## src/rtl/mem_port_arbiter.sv

```systemverilog
// rtl/mem_port_arbiter.sv - single-port memory arbiter for fetch and data ports
// Data port has priority; a starvation counter forces a fetch grant after STARVE_MAX data wins.
module mem_port_arbiter #(
    parameter int ADDR_W     = 32,
    parameter int DATA_W     = 32,
    parameter int MEM_LAT    = 2,
    parameter int STARVE_MAX = 4
) (
    input  logic              clk,
    input  logic              rst_n,
    input  logic              if_req,
    input  logic [ADDR_W-1:0] if_addr,
    output logic              if_gnt,
    output logic              if_rvalid,
    output logic [DATA_W-1:0] if_rdata,
    input  logic              d_req,
    input  logic              d_we,
    input  logic [ADDR_W-1:0] d_addr,
    input  logic [DATA_W-1:0] d_wdata,
    output logic              d_gnt,
    output logic              d_rvalid,
    output logic [DATA_W-1:0] d_rdata,
    output logic              mem_en,
    output logic              mem_we,
    output logic [ADDR_W-1:0] mem_addr,
    output logic [DATA_W-1:0] mem_wdata,
    input  logic [DATA_W-1:0] mem_rdata,
    output logic              busy
);

    localparam int LW = $clog2(MEM_LAT + 1);
    localparam int SW = $clog2(STARVE_MAX + 1);

    typedef enum logic [1:0] {
        S_IDLE  = 2'd0,
        S_ISSUE = 2'd1,
        S_WAIT  = 2'd2,
        S_RESP  = 2'd3
    } state_t;

    state_t            state_q, state_d;
    logic [LW-1:0]     lat_q, lat_d;
    logic [SW-1:0]     starve_q, starve_d;
    logic [ADDR_W-1:0] addr_q, addr_d;
    logic [DATA_W-1:0] wdata_q, wdata_d;
    logic              we_q, we_d;
    logic              owner_d_q, owner_d_d;
    logic              starve_sat;
    logic              fetch_wins;

    assign starve_sat = (starve_q == SW'(STARVE_MAX));
    assign fetch_wins = if_req && (!d_req || starve_sat);

    always_ff @(posedge clk or negedge rst_n) begin
        if (!rst_n) begin
            state_q   <= S_IDLE;
            lat_q     <= '0;
            starve_q  <= '0;
            addr_q    <= '0;
            wdata_q   <= '0;
            we_q      <= 1'b0;
            owner_d_q <= 1'b0;
        end else begin
            state_q   <= state_d;
            lat_q     <= lat_d;
            starve_q  <= starve_d;
            addr_q    <= addr_d;
            wdata_q   <= wdata_d;
            we_q      <= we_d;
            owner_d_q <= owner_d_d;
        end
    end

    always_comb begin
        state_d   = state_q;
        lat_d     = lat_q;
        starve_d  = starve_q;
        addr_d    = addr_q;
        wdata_d   = wdata_q;
        we_d      = we_q;
        owner_d_d = owner_d_q;
        if_gnt    = 1'b0;
        d_gnt     = 1'b0;
        case (state_q)
            S_IDLE: begin
                // Gating with rst_n keeps grants silent while reset is asserted.
                if (rst_n && (if_req || d_req)) begin
                    if (fetch_wins) begin
                        if_gnt    = 1'b1;
                        addr_d    = if_addr;
                        we_d      = 1'b0;
                        wdata_d   = '0;
                        owner_d_d = 1'b0;
                        starve_d  = '0;
                    end else begin
                        d_gnt     = 1'b1;
                        addr_d    = d_addr;
                        we_d      = d_we;
                        wdata_d   = d_wdata;
                        owner_d_d = 1'b1;
                        if (!if_req) begin
                            starve_d = '0;
                        end else if (!starve_sat) begin
                            starve_d = starve_q + SW'(1);
                        end
                    end
                    state_d = S_ISSUE;
                end
            end
            S_ISSUE: begin
                lat_d   = '0;
                state_d = (MEM_LAT == 1) ? S_RESP : S_WAIT;
            end
            S_WAIT: begin
                if (lat_q == LW'(MEM_LAT - 2)) begin
                    state_d = S_RESP;
                end else begin
                    lat_d = lat_q + LW'(1);
                end
            end
            S_RESP: begin
                state_d = S_IDLE;
            end
            default: begin
                state_d = S_IDLE;
            end
        endcase
    end

    assign busy      = (state_q != S_IDLE);
    assign mem_en    = (state_q == S_ISSUE);
    assign mem_we    = (state_q == S_ISSUE) && we_q;
    assign mem_addr  = addr_q;
    assign mem_wdata = wdata_q;

    assign if_rvalid = (state_q == S_RESP) && !owner_d_q;
    assign d_rvalid  = (state_q == S_RESP) && owner_d_q;
    assign if_rdata  = if_rvalid ? mem_rdata : '0;
    // Store acks carry no data.
    assign d_rdata   = (d_rvalid && !we_q) ? mem_rdata : '0;

endmodule

```

## config.mk

```make
export PLATFORM = ihp-sg13g2
export DESIGN_NAME = mem_port_arbiter
export DESIGN_NICKNAME = d
export VERILOG_FILES = /design/src/rtl/mem_port_arbiter.sv
export SDC_FILE = /design/constraint.sdc
export NUM_CORES = 1
export LEC_CHECK = 0
export BUFFER_PORTS_ARGS = -buffer_cell sg13g2_buf_4
export CAP_MARGIN = 0
export CELL_PAD_IN_SITES_DETAIL_PLACEMENT = 1
export CELL_PAD_IN_SITES_GLOBAL_PLACEMENT = 1
export CORE_ASPECT_RATIO = 1.4
export CORE_MARGIN = 17
export CORE_UTILIZATION = 29
export CTS_CLUSTER_DIAMETER = 150
export DETAILED_ROUTE_END_ITERATION = 10
export PLACE_DENSITY_LB_ADDON = 0.2
export SYNTH_ARGS = -nofsm -noshare
export SYNTH_HDL_FRONTEND = slang
export SYNTH_SLANG_ARGS = --single-unit
export TNS_END_PERCENT = 20
```

## constraint.sdc

```tcl
create_clock -name clk -period 1 [get_ports clk]
set_clock_uncertainty 0.05 [all_clocks]
set_input_delay 0.05 -clock clk [delete_from_list [all_inputs] [get_ports clk]]
set_output_delay 0.05 -clock clk [all_outputs]
set_load 0.05 [all_outputs]
```

==> results of run 1 <==
-- sequential cells by signal, summed over array words and instances, names as in the netlist --
| name | cells |
|---|---|
| state_q | 2 |
| we_q | 1 |
| starve_q | 3 |
| mem_wdata | 32 |
| lat_q | 2 |
| mem_addr | 32 |
| owner_d_q | 1 |
-- metrics by stage --
stage	total power [mW]	cells
after detailed placement	13.7	762
after CTS	18.0	889
after floorplan	10.4	448
after global routing	19.1	896
final	18.4	896
after global placement	13.5	762
-- synth_stat cells --
cell type        number
sg13g2_nor2_1         1
sg13g2_inv_1         68
sg13g2_buf_4          6
sg13g2_nor2b_1       10
sg13g2_a21o_1         2
sg13g2_o21ai_1       39
sg13g2_buf_2         14
sg13g2_and3_1         2
sg13g2_and2_1        66
sg13g2_nand2b_1       6
sg13g2_nand4_1        1
sg13g2_dfrbpq_1      73
sg13g2_a21oi_1       38
sg13g2_nor2_2         1
sg13g2_nand3_1        2
sg13g2_or2_1          3
sg13g2_a21oi_2        1
sg13g2_nand2_1       71
sg13g2_a22oi_1       32
sg13g2_buf_1         12
-- worst paths after layout --
| kind | from | to | slack, ns | cells past startpoint |
|---|---|---|---|---|
| worst min-delay path | rst_n | state_q[0] | 0.14 | 5 |
| worst max-delay path | state_q[0] | d_rdata[22] | -0.30 | 6 |
| worst min register to register | mem_wdata[2] | mem_wdata[2] | 0.23 | 2 |
| worst max register to register | state_q[0] | mem_wdata[20] | -0.11 | 8 |
| min in group asynchronous | rst_n | mem_wdata[29] | 0.15 | 3 |
| max in group asynchronous | rst_n | mem_addr[14] | 0.40 | 4 |
-- area by class of cell --
type | instances | area share [%]
Clock buffer | 17 | 5.09
Inverter | 68 | 2.55
Sequential cell | 73 | 24.3
Clock inverter | 7 | 0.259
Multi-Input combinational cell | 275 | 17.6
Timing Repair Buffer | 456 | 50.1
-- timing repair --
action	4_1_cts	5_1_grt
pin swaps	42	7
setup endpoints to repair	107	134
gates resized for setup	93	59
hold buffers	101	0
hold endpoints to repair	66	0
setup buffers	2	7
-- layer usage --
layer | vias to the layer above | part of all wire [%]
Metal3 | 92 | 40
Metal1 | 2380 | -
Metal5 | - | 0
Metal2 | 2273 | 57
Metal4 | 0 | 2.7
-- worst register-to-register path, stage by stage, from the launching register on --
cell and delay [ns]:
sg13g2_dfrbpq_2 0.19, sg13g2_nor2_2 0.06, sg13g2_nand3_1 0.10, sg13g2_buf_4 0.11, sg13g2_nand2b_1 0.10, sg13g2_buf_8 0.10
sg13g2_buf_8 0.08, sg13g2_buf_4 0.08, sg13g2_o21ai_1 0.10
-- power breakdown --
group	internal, mW	switching (mW)	total (mW)
combinational	3.76	4.90	8.66
clock	2.41	1.03	3.44
sequential	5.77	0.499	6.27
-- kinds of logic (layout without fill, tap and decap cells) --
logic type | Yosys count | in the layout | share of synthesized area (%)
DFF | 73 | 73 | 53.4
buffers and inverters | 100 | 548 | 10.0
and+or+nand+nor | 163 | 163 | 20.3
AOI/OAI and AO/OA | 112 | 112 | 16.2
==> flow_metrics.py, run 1 <==
metrics = {
    "sta": {
        "final_setup_violations": 114,
        "max-slew-margin-rel_pct": 90.4,
        "min_period_over_period_pct": 130,
        "finalSetupTns_ns": -18.45,
        "worst_hold_slack_ns": 0.141,
        "worst-slew-pin-transition_ns": 0.240,
        "drv_fanout": 1,
        "finalCriticalPeriod_ns": 1.30,
        "post-route-worst-setup-slack_ns": -0.298,
        "fmax_ghz": 0.770,
        "report.final.slew_viol_count": 0,
        "hold_violations": 0,
        "grt_setup_unrepaired": "true",
    },
    "status": {
        "violations": "max-fanout violations, negative setup slack",
        "status": "finished, violations left",
    },
    "floorplan": {
        "die_width_um": 162,
        "floorplan.tapcells": 0,
        "floorplan.die.height_um": 214,
        "floorplan.die_area_um2": 34700,
        "placementRows": 47,
        "initial_core_util_pct": 29.5,
        "ioPinCount": 268,
        "fp.coreArea_um2": 22700,
    },
    "layout": {
        "postLayoutCoreUtil_pct": 64.8,
        "post-route-cell-area_um2": 14700,
        "multiInputGateArea_um2": 2590,
        "drive_above_1_share_pct": 45.2,
        "layout.cells.most_common": "sg13g2_buf_4",
        "most-common-layout-cells": "sg13g2_buf_4 (221), sg13g2_dlygate4sd3_1 (101), sg13g2_buf_8 (87), sg13g2_inv_1 (74), sg13g2_dfrbpq_1 (71)",
        "diodes": 0,
        "layout-area-overhead-vs-synth_pct": 120,
        "fillerInstances": 1380,
        "sequential_cell_area_in_the_final_layout_um2": 3580,
        "nets": 1024,
    },
    "routing": {
        "metal4_length_um": 807,
        "route.metal3.wl_um": 12100,
        "detail_route.drc_violations": 0,
        "routed_wire_length_per_instance_um": 33.8,
        "avgViaCountPerCell": 5.30,
        "metal2Wirelength_um": 17400,
        "routed_wl_um": 30300,
        "vias": 4745,
        "number_of_drc_violations_after_detailed_routing_iteration_0": 318,
        "detailedRoute.firstPassIterationCount": 4,
        "number_of_nets_still_failing_antenna_checks_after_routing": 0,
    },
    "setup_path": {
        "path_buf_inv": 3,
        "cpPeakStageDelay_ns": 0.19,
        "setup.worst_path.class": "flip-flop to primary output",
        "critical_path_required_ns": 0.90,
        "cpMaxStageDelayCell": "sg13g2_dfrbpq_2",
        "worstPathCellList": "and3_2 > nor2b_2 > buf_8 > buf_16 > and2_2 > buf_8",
        "crit_path_end_kind": "primary output",
        "crit_family": "simple AND/OR/NAND/NOR gates",
        "timing.critical_path.arrival_ns": 1.20,
        "critical_path.max_fanout": 8,
        "worst_setup_path_start_kind": "flip-flop",
        "path_common_cell": "sg13g2_buf_8",
    },
    "yosys": {
        "netlist.area_leader.share_pct": 53.4,
        "syn-instance-count": 448,
        "netlist_top_cells_area": "sg13g2_dfrbpq_1 (53%), sg13g2_and2_1 (8.9%), sg13g2_nand2_1 (7.7%), sg13g2_inv_1 (5.5%), sg13g2_o21ai_1 (5.3%)",
        "syn_area_per_cell_um2": 14.9,
        "synth_cell_type_count": 20,
        "synth.largest_area_cell": "sg13g2_dfrbpq_1",
        "nets_in_the_synthesized_netlist": 581,
        "synth_sequential_area_ratio_pct": 53.4,
        "syn_warnings": 1,
        "mappedNetlistArea_um2": 6690,
        "synth-seq-cells": 73,
    },
    "run": {
        "max-cap-violations": 0,
    },
    "pwr": {
        "power_density_nw_per_um2": 1250,
        "power.static_leakage_nw": 607,
        "max_rail_drop_vdd_v": 0.0221,
    },
    "global_route": {
        "grt_pass1_wl_um": 42300,
        "gr-usage-metal3_pct": 15.6,
        "grt-ovfl-total": 0,
        "track_usage_pct": 11.3,
        "global_route.usage.metal4_pct": 0.577,
        "grt_max_degree": 17,
        "initial_antenna_violation_count": 0,
        "gr-usage-metal2_pct": 30.9,
        "first_global_vias": 5029,
        "grt_peak_use_layer": "Metal2",
    },
    "placement": {
        "dp.final_hpwl_um": 21100,
        "place.gp.congestion": 0.579,
        "placedInstanceArea_um2": 11200,
        "portBuffers": 267,
        "pre_cts_ws_ns": -0.0760,
    },
    "clock_network": {
        "worst_skew_pair.late_latency_ns": 0.29,
        "cts_root_buf": "sg13g2_buf_8",
        "cts_buffers": 17,
        "cts_max_path_buffers": 2,
        "cts.clk_slew.worst_paths_ns": 0.03,
        "cts_max_level": 4,
        "clock_sink_count": 73,
        "tritoncts": "built",
    },
    "worst_hold_path": {
        "hold_path.class": "input port to flip-flop",
    },
}
(Power assumes the default switching activity.)
==> run 2: changes to the inputs <==
Settings changed: MAX_ROUTING_LAYER set to Metal4.
==> run 2 against run 1 <==
  * The flow still finishes with violations (max-fanout violations, negative setup slack)
  * Power about the same
  * Sequential share of layout area unchanged
  * First-iteration DRC count is 4.4% lower
  * Register-to-register slack is essentially flat
  * Die area is the same
  * Critical path type unchanged
  * Core utilization is the same
  * Via count rose by 0.27%
  * Largest cell class unchanged
  * Largest power group unchanged
  * Sequential power about the same
  * Critical endpoint unchanged
  * Routed wire length down 0.12%
  * Hold slack better by 0.00062 ns
==> flow_metrics.py, run 2 (synthesis results as in run 1) <==
metrics = {
    "status": {
        "status": "finished, violations left",
        "violations": "max-fanout violations, negative setup slack",
    },
    "layout": {
        "most-common-layout-cells": "sg13g2_buf_4 (221), sg13g2_dlygate4sd3_1 (101), sg13g2_buf_8 (87), sg13g2_inv_1 (74), sg13g2_dfrbpq_1 (71)",
        "nets": 1024,
        "drive_above_1_share_pct": 45.2,
        "layout-area-overhead-vs-synth_pct": 120,
        "post-route-cell-area_um2": 14700,
        "diodes": 0,
        "layout.cells.most_common": "sg13g2_buf_4",
    },
    "pwr": {
        "power_density_nw_per_um2": 1250,
        "power.static_leakage_nw": 607,
        "finalPower_mw": 18.4,
        "max_rail_drop_vdd_v": 0.0219,
    },
    "routing": {
        "number_of_drc_violations_after_detailed_routing_iteration_0": 304,
        "number_of_nets_still_failing_antenna_checks_after_routing": 0,
        "route.metal3.wl_um": 12000,
        "routed_wire_length_per_instance_um": 33.8,
        "detailedRoute.firstPassIterationCount": 4,
        "vias": 4758,
        "metal2Wirelength_um": 17400,
        "detail_route.drc_violations": 0,
        "routed_wl_um": 30300,
        "maxUsedRoutingLayer": "Metal4",
        "metal4_length_um": 858,
        "avgViaCountPerCell": 5.31,
    },
    "setup_path": {
        "setup.worst_path.class": "flip-flop to primary output",
        "path_common_cell": "sg13g2_buf_8",
        "worstPathCellList": "and3_2 > nor2b_2 > buf_8 > buf_16 > and2_2 > buf_8",
        "cpMaxStageDelayCell": "sg13g2_dfrbpq_1",
        "path_buf_inv": 3,
        "crit_path_end_kind": "primary output",
        "cpPeakStageDelay_ns": 0.19,
        "critical_path_required_ns": 0.90,
        "crit_family": "simple AND/OR/NAND/NOR gates",
        "timing.critical_path.arrival_ns": 1.20,
        "critical_path.max_fanout": 8,
        "worst_setup_path_start_kind": "flip-flop",
    },
    "sta": {
        "grt_setup_unrepaired": "true",
        "drv_fanout": 1,
        "post-route-worst-setup-slack_ns": -0.303,
        "final_setup_violations": 114,
        "report.final.slew_viol_count": 0,
        "hold_violations": 0,
        "finalCriticalPeriod_ns": 1.30,
        "worst_hold_slack_ns": 0.141,
        "min_period_over_period_pct": 130,
        "finalSetupTns_ns": -18.50,
        "fmax_ghz": 0.768,
        "worst-slew-pin-transition_ns": 0.233,
        "max-slew-margin-rel_pct": 90.7,
    },
    "placement": {
        "placedInstanceArea_um2": 11200,
        "place.gp.congestion": 0.737,
        "dp.final_hpwl_um": 21100,
        "portBuffers": 267,
        "pre_cts_ws_ns": -0.0760,
    },
    "floorplan": {
        "placementRows": 47,
        "ioPinCount": 268,
        "fp.coreArea_um2": 22700,
        "floorplan.die.height_um": 214,
        "floorplan.tapcells": 0,
        "floorplan.die_area_um2": 34700,
        "initial_core_util_pct": 29.5,
        "die_width_um": 162,
    },
    "global_route": {
        "first_global_vias": 5096,
        "initial_antenna_violation_count": 0,
        "grt-ovfl-total": 0,
        "track_usage_pct": 15.7,
        "grt_pass1_wl_um": 42400,
        "grt_max_degree": 17,
    },
    "clock_network": {
        "cts.clk_slew.worst_paths_ns": 0.03,
        "cts_max_level": 4,
        "cts_buffers": 17,
        "clock_sink_count": 73,
        "tritoncts": "built",
        "cts_max_path_buffers": 2,
        "cts_root_buf": "sg13g2_buf_8",
        "worst_skew_pair.late_latency_ns": 0.29,
    },
    "worst_hold_path": {
        "hold_path.class": "input port to asynchronous set/reset pin",
    },
    "run": {
        "max-cap-violations": 0,
    },
}
[run 2: cell counts in the layout (fill, tap and decap cells not counted)]
Identical to the previous run, type by type.
[run 2: cell type report]
cell class | count | area, µm²
Clock buffer | 17 | 749
Clock inverter | 7 | 38.1
Fill cell | 1380 | 7980
Inverter | 68 | 376
Multi-Input combinational cell | 275 | 2590
Sequential cell | 73 | 3580
Timing Repair Buffer | 456 | 7370
[run 2: power breakdown]
part / total (mW) / switching, mW / internal (mW)
Combinational: 8.66 / 4.90 / 3.76
Clock: 3.44 / 1.03 / 2.41
Sequential: 6.27 / 0.502 / 5.77
[run 2: repair_timing]
action,in CTS,in global routing
gates resized for setup,93,59
hold buffers,101,0
setup buffers,2,7
hold endpoints to repair,66,0
pin swaps,42,7
setup endpoints to repair,107,134
[run 2: per-stage QoR]
| stage | utilization, % | std cells |
|---|---|---|
| 5_1_grt | 64.8 | 896 |
| 6_report | 64.8 | 896 |
| 2_1_floorplan | - | 448 |
| 3_5_place_dp | 49.2 | 762 |
| 4_1_cts | 63.0 | 889 |
| 3_3_place_gp | 49.2 | 762 |
[run 2: worst paths after layout]
kind,startpoint,endpoint,slack [ns],cells after the start
max in group asynchronous,rst_n,mem_addr[19],0.41,4
min reg2reg,mem_wdata[2],mem_wdata[2],0.24,2
min,rst_n,mem_wdata[29],0.14,3
max reg2reg,state_q[0],mem_wdata[20],-0.10,8
max,owner_d_q,d_rdata[22],-0.30,6
min in group clk,rst_n,state_q[0],0.15,5
[run 2: metal layers]
metal	up-vias	GRT usage (%)
Metal1	2377	-
Metal2	2283	30.9
Metal3	98	15.6
Metal4	0	0.577
Metal5	-	-
[run 2: worst reg2reg max path: stages, from the launching register on]
cell             delay, ns
sg13g2_dfrbpq_2       0.19
sg13g2_nor2_2         0.06
sg13g2_nand3_1        0.10
sg13g2_buf_4          0.11
sg13g2_nand2b_1       0.10
sg13g2_buf_8          0.10
sg13g2_buf_8          0.08
sg13g2_buf_4          0.08
sg13g2_o21ai_1        0.10
==> run 3: changes to the inputs <==
Settings changed: RECOVER_POWER set to 50.
==> run 3 against run 2 <==
  * The run still ends with max-fanout violations, negative setup slack unresolved
  * Routed wire length barely moved
  * Setup slack improved by 0.0023 ns
  * Via count barely moved
  * Clock-buffer cell count did not move
  * Cell count did not move
  * First-iteration DRC count fell by 7.9%
  * Sequential share of layout area barely moved
  * Flip-flop and latch count did not move
  * Global-route usage did not move
  * Largest power group unchanged
  * Core utilization fell by 0.080 points
  * Critical path depth did not move
  * Critical endpoint unchanged
==> flow_metrics.py, run 3 (synthesis results as in run 1) <==
metrics = {
    "sta": {
        "min_period_over_period_pct": 130,
        "worst-slew-pin-transition_ns": 0.236,
        "fmax_ghz": 0.769,
        "post-route-worst-setup-slack_ns": -0.301,
        "grt_setup_unrepaired": "true",
        "max-slew-margin-rel_pct": 90.6,
        "final_setup_violations": 115,
        "drv_fanout": 1,
        "report.final.slew_viol_count": 0,
        "hold_violations": 0,
        "finalCriticalPeriod_ns": 1.30,
    },
    "clock_network": {
        "worst_skew_pair.late_latency_ns": 0.29,
        "cts_buffers": 17,
        "cts_root_buf": "sg13g2_buf_8",
        "cts_max_level": 4,
        "cts_max_path_buffers": 2,
        "cts.clk_slew.worst_paths_ns": 0.03,
        "clock_sink_count": 73,
        "tritoncts": "built",
    },
    "global_route": {
        "grt_max_degree": 17,
        "grt_pass1_wl_um": 42400,
        "initial_antenna_violation_count": 0,
        "first_global_vias": 5096,
        "grt-ovfl-total": 0,
        "track_usage_pct": 15.7,
    },
    "placement": {
        "dp.final_hpwl_um": 21100,
        "place.gp.congestion": 0.737,
        "placedInstanceArea_um2": 11200,
        "portBuffers": 267,
    },
    "routing": {
        "metal4_length_um": 855,
        "routed_wl_um": 30300,
        "number_of_drc_violations_after_detailed_routing_iteration_0": 280,
        "maxUsedRoutingLayer": "Metal4",
        "routed_wire_length_per_instance_um": 33.8,
        "detailedRoute.firstPassIterationCount": 4,
        "metal2Wirelength_um": 17400,
        "vias": 4755,
        "detail_route.drc_violations": 0,
        "route.metal3.wl_um": 12000,
        "avgViaCountPerCell": 5.31,
        "number_of_nets_still_failing_antenna_checks_after_routing": 0,
    },
    "pwr": {
        "power.static_leakage_nw": 607,
        "swShare_pct": 35.0,
        "max_rail_drop_vdd_v": 0.0218,
        "power_density_nw_per_um2": 1250,
        "p_seq_share_pct": 34.2,
        "clkPwrFrac_pct": 18.7,
        "p_int_mw": 11.9,
        "comb_power_share_pct": 47.1,
        "finalPower_mw": 18.4,
        "p_switching_mw": 6.42,
    },
    "layout": {
        "post-route-cell-area_um2": 14700,
        "diodes": 0,
        "layout.cells.most_common": "sg13g2_buf_4",
        "drive_above_1_share_pct": 44.8,
        "nets": 1024,
        "most-common-layout-cells": "sg13g2_buf_4 (219), sg13g2_dlygate4sd3_1 (101), sg13g2_buf_8 (87), sg13g2_inv_1 (74), sg13g2_dfrbpq_1 (71)",
        "layout-area-overhead-vs-synth_pct": 119,
    },
    "setup_path": {
        "setup.worst_path.class": "flip-flop to primary output",
        "worstPathCellList": "and3_2 > nor2b_2 > buf_8 > buf_16 > and2_2 > buf_8",
        "path_common_cell": "sg13g2_buf_8",
        "crit_family": "simple AND/OR/NAND/NOR gates",
        "crit_path_end_kind": "primary output",
        "critical_path.max_fanout": 8,
        "cpMaxStageDelayCell": "sg13g2_dfrbpq_2",
        "cpPeakStageDelay_ns": 0.19,
        "timing.critical_path.arrival_ns": 1.20,
        "critical_path_required_ns": 0.90,
        "path_buf_inv": 3,
        "worst_setup_path_start_kind": "flip-flop",
    },
    "floorplan": {
        "initial_core_util_pct": 29.5,
        "floorplan.die_area_um2": 34700,
        "die_width_um": 162,
        "ioPinCount": 268,
        "fp.coreArea_um2": 22700,
        "placementRows": 47,
        "floorplan.die.height_um": 214,
        "floorplan.tapcells": 0,
    },
    "status": {
        "status": "finished, violations left",
        "violations": "max-fanout violations, negative setup slack",
    },
    "worst_hold_path": {
        "hold_path.class": "input port to flip-flop",
    },
    "run": {
        "max-cap-violations": 0,
    },
}
[run 3: worst min-delay path: cells and delay by family]
family | cells | cell delay [ns]
AND/OR/NAND/NOR | 1 | 0.08
AO/OA/AOI/OAI | 1 | 0.05
buffers and inverters | 3 | 0.32
[run 3: metal layers]
metal | track usage [%] | vias to the layer above
Metal5 | - | -
Metal4 | 0.577 | 0
Metal3 | 15.6 | 94
Metal2 | 30.9 | 2284
Metal1 | - | 2377
[run 3: worst paths after layout]
| check | startpoint | endpoint | slack (ns) | cells past startpoint |
|---|---|---|---|---|
| setup / recovery | state_q[0] | d_rdata[22] | -0.30 | 6 |
| hold / removal | rst_n | state_q[0] | 0.20 | 5 |
| setup reg to reg | state_q[0] | mem_wdata[20] | -0.10 | 8 |
| hold reg to reg | mem_wdata[2] | mem_wdata[2] | 0.24 | 2 |
| max in group asynchronous | rst_n | mem_addr[19] | 0.21 | 4 |
| min in group asynchronous | rst_n | mem_wdata[29] | 0.30 | 3 |
[run 3: area by class of cell]
class,instances,area (µm²)
clock buffers,17,749
clock inverters,7,38.1
multi-input cells,275,2590
repair buffers,456,7350
inverters,68,376
flip-flops and latches,73,3580
fillers,1381,7990
[run 3: metrics by stage]
stage                     hold WS, ns  TNS, ns  std cells  worst slack (ns)  utilization, %
after floorplan                0.0970    -2.09        448           -0.0617               -
after global placement          0.171    -1.16        762           -0.0349            49.2
after detailed placement        0.175    -2.34        762           -0.0760            49.2
after CTS                      0.0903   -16.70        889            -0.286            63.0
after global routing            0.219   -28.31        896            -0.370            64.8
final                           0.198   -18.59        896            -0.301            64.8
[run 3: power by group through the flow]
stage	clock network, mW	logic (mW)	registers, mW
finish	3.44	8.65	6.27
global route	3.61	9.12	6.37
CTS	3.49	8.20	6.27
detailed placement	0	7.37	6.29
global placement	0	7.25	6.26
floorplan	0	2.25	8.11
[run 3: timing repair]
action / CTS / global route
endpoints found under the setup margin: 107 / 134
resized for setup: 93 / 59
setup buffers: 2 / 7
hold buffers: 101 / 0
endpoints found under the hold margin: 66 / 0
pin swaps: 42 / 7
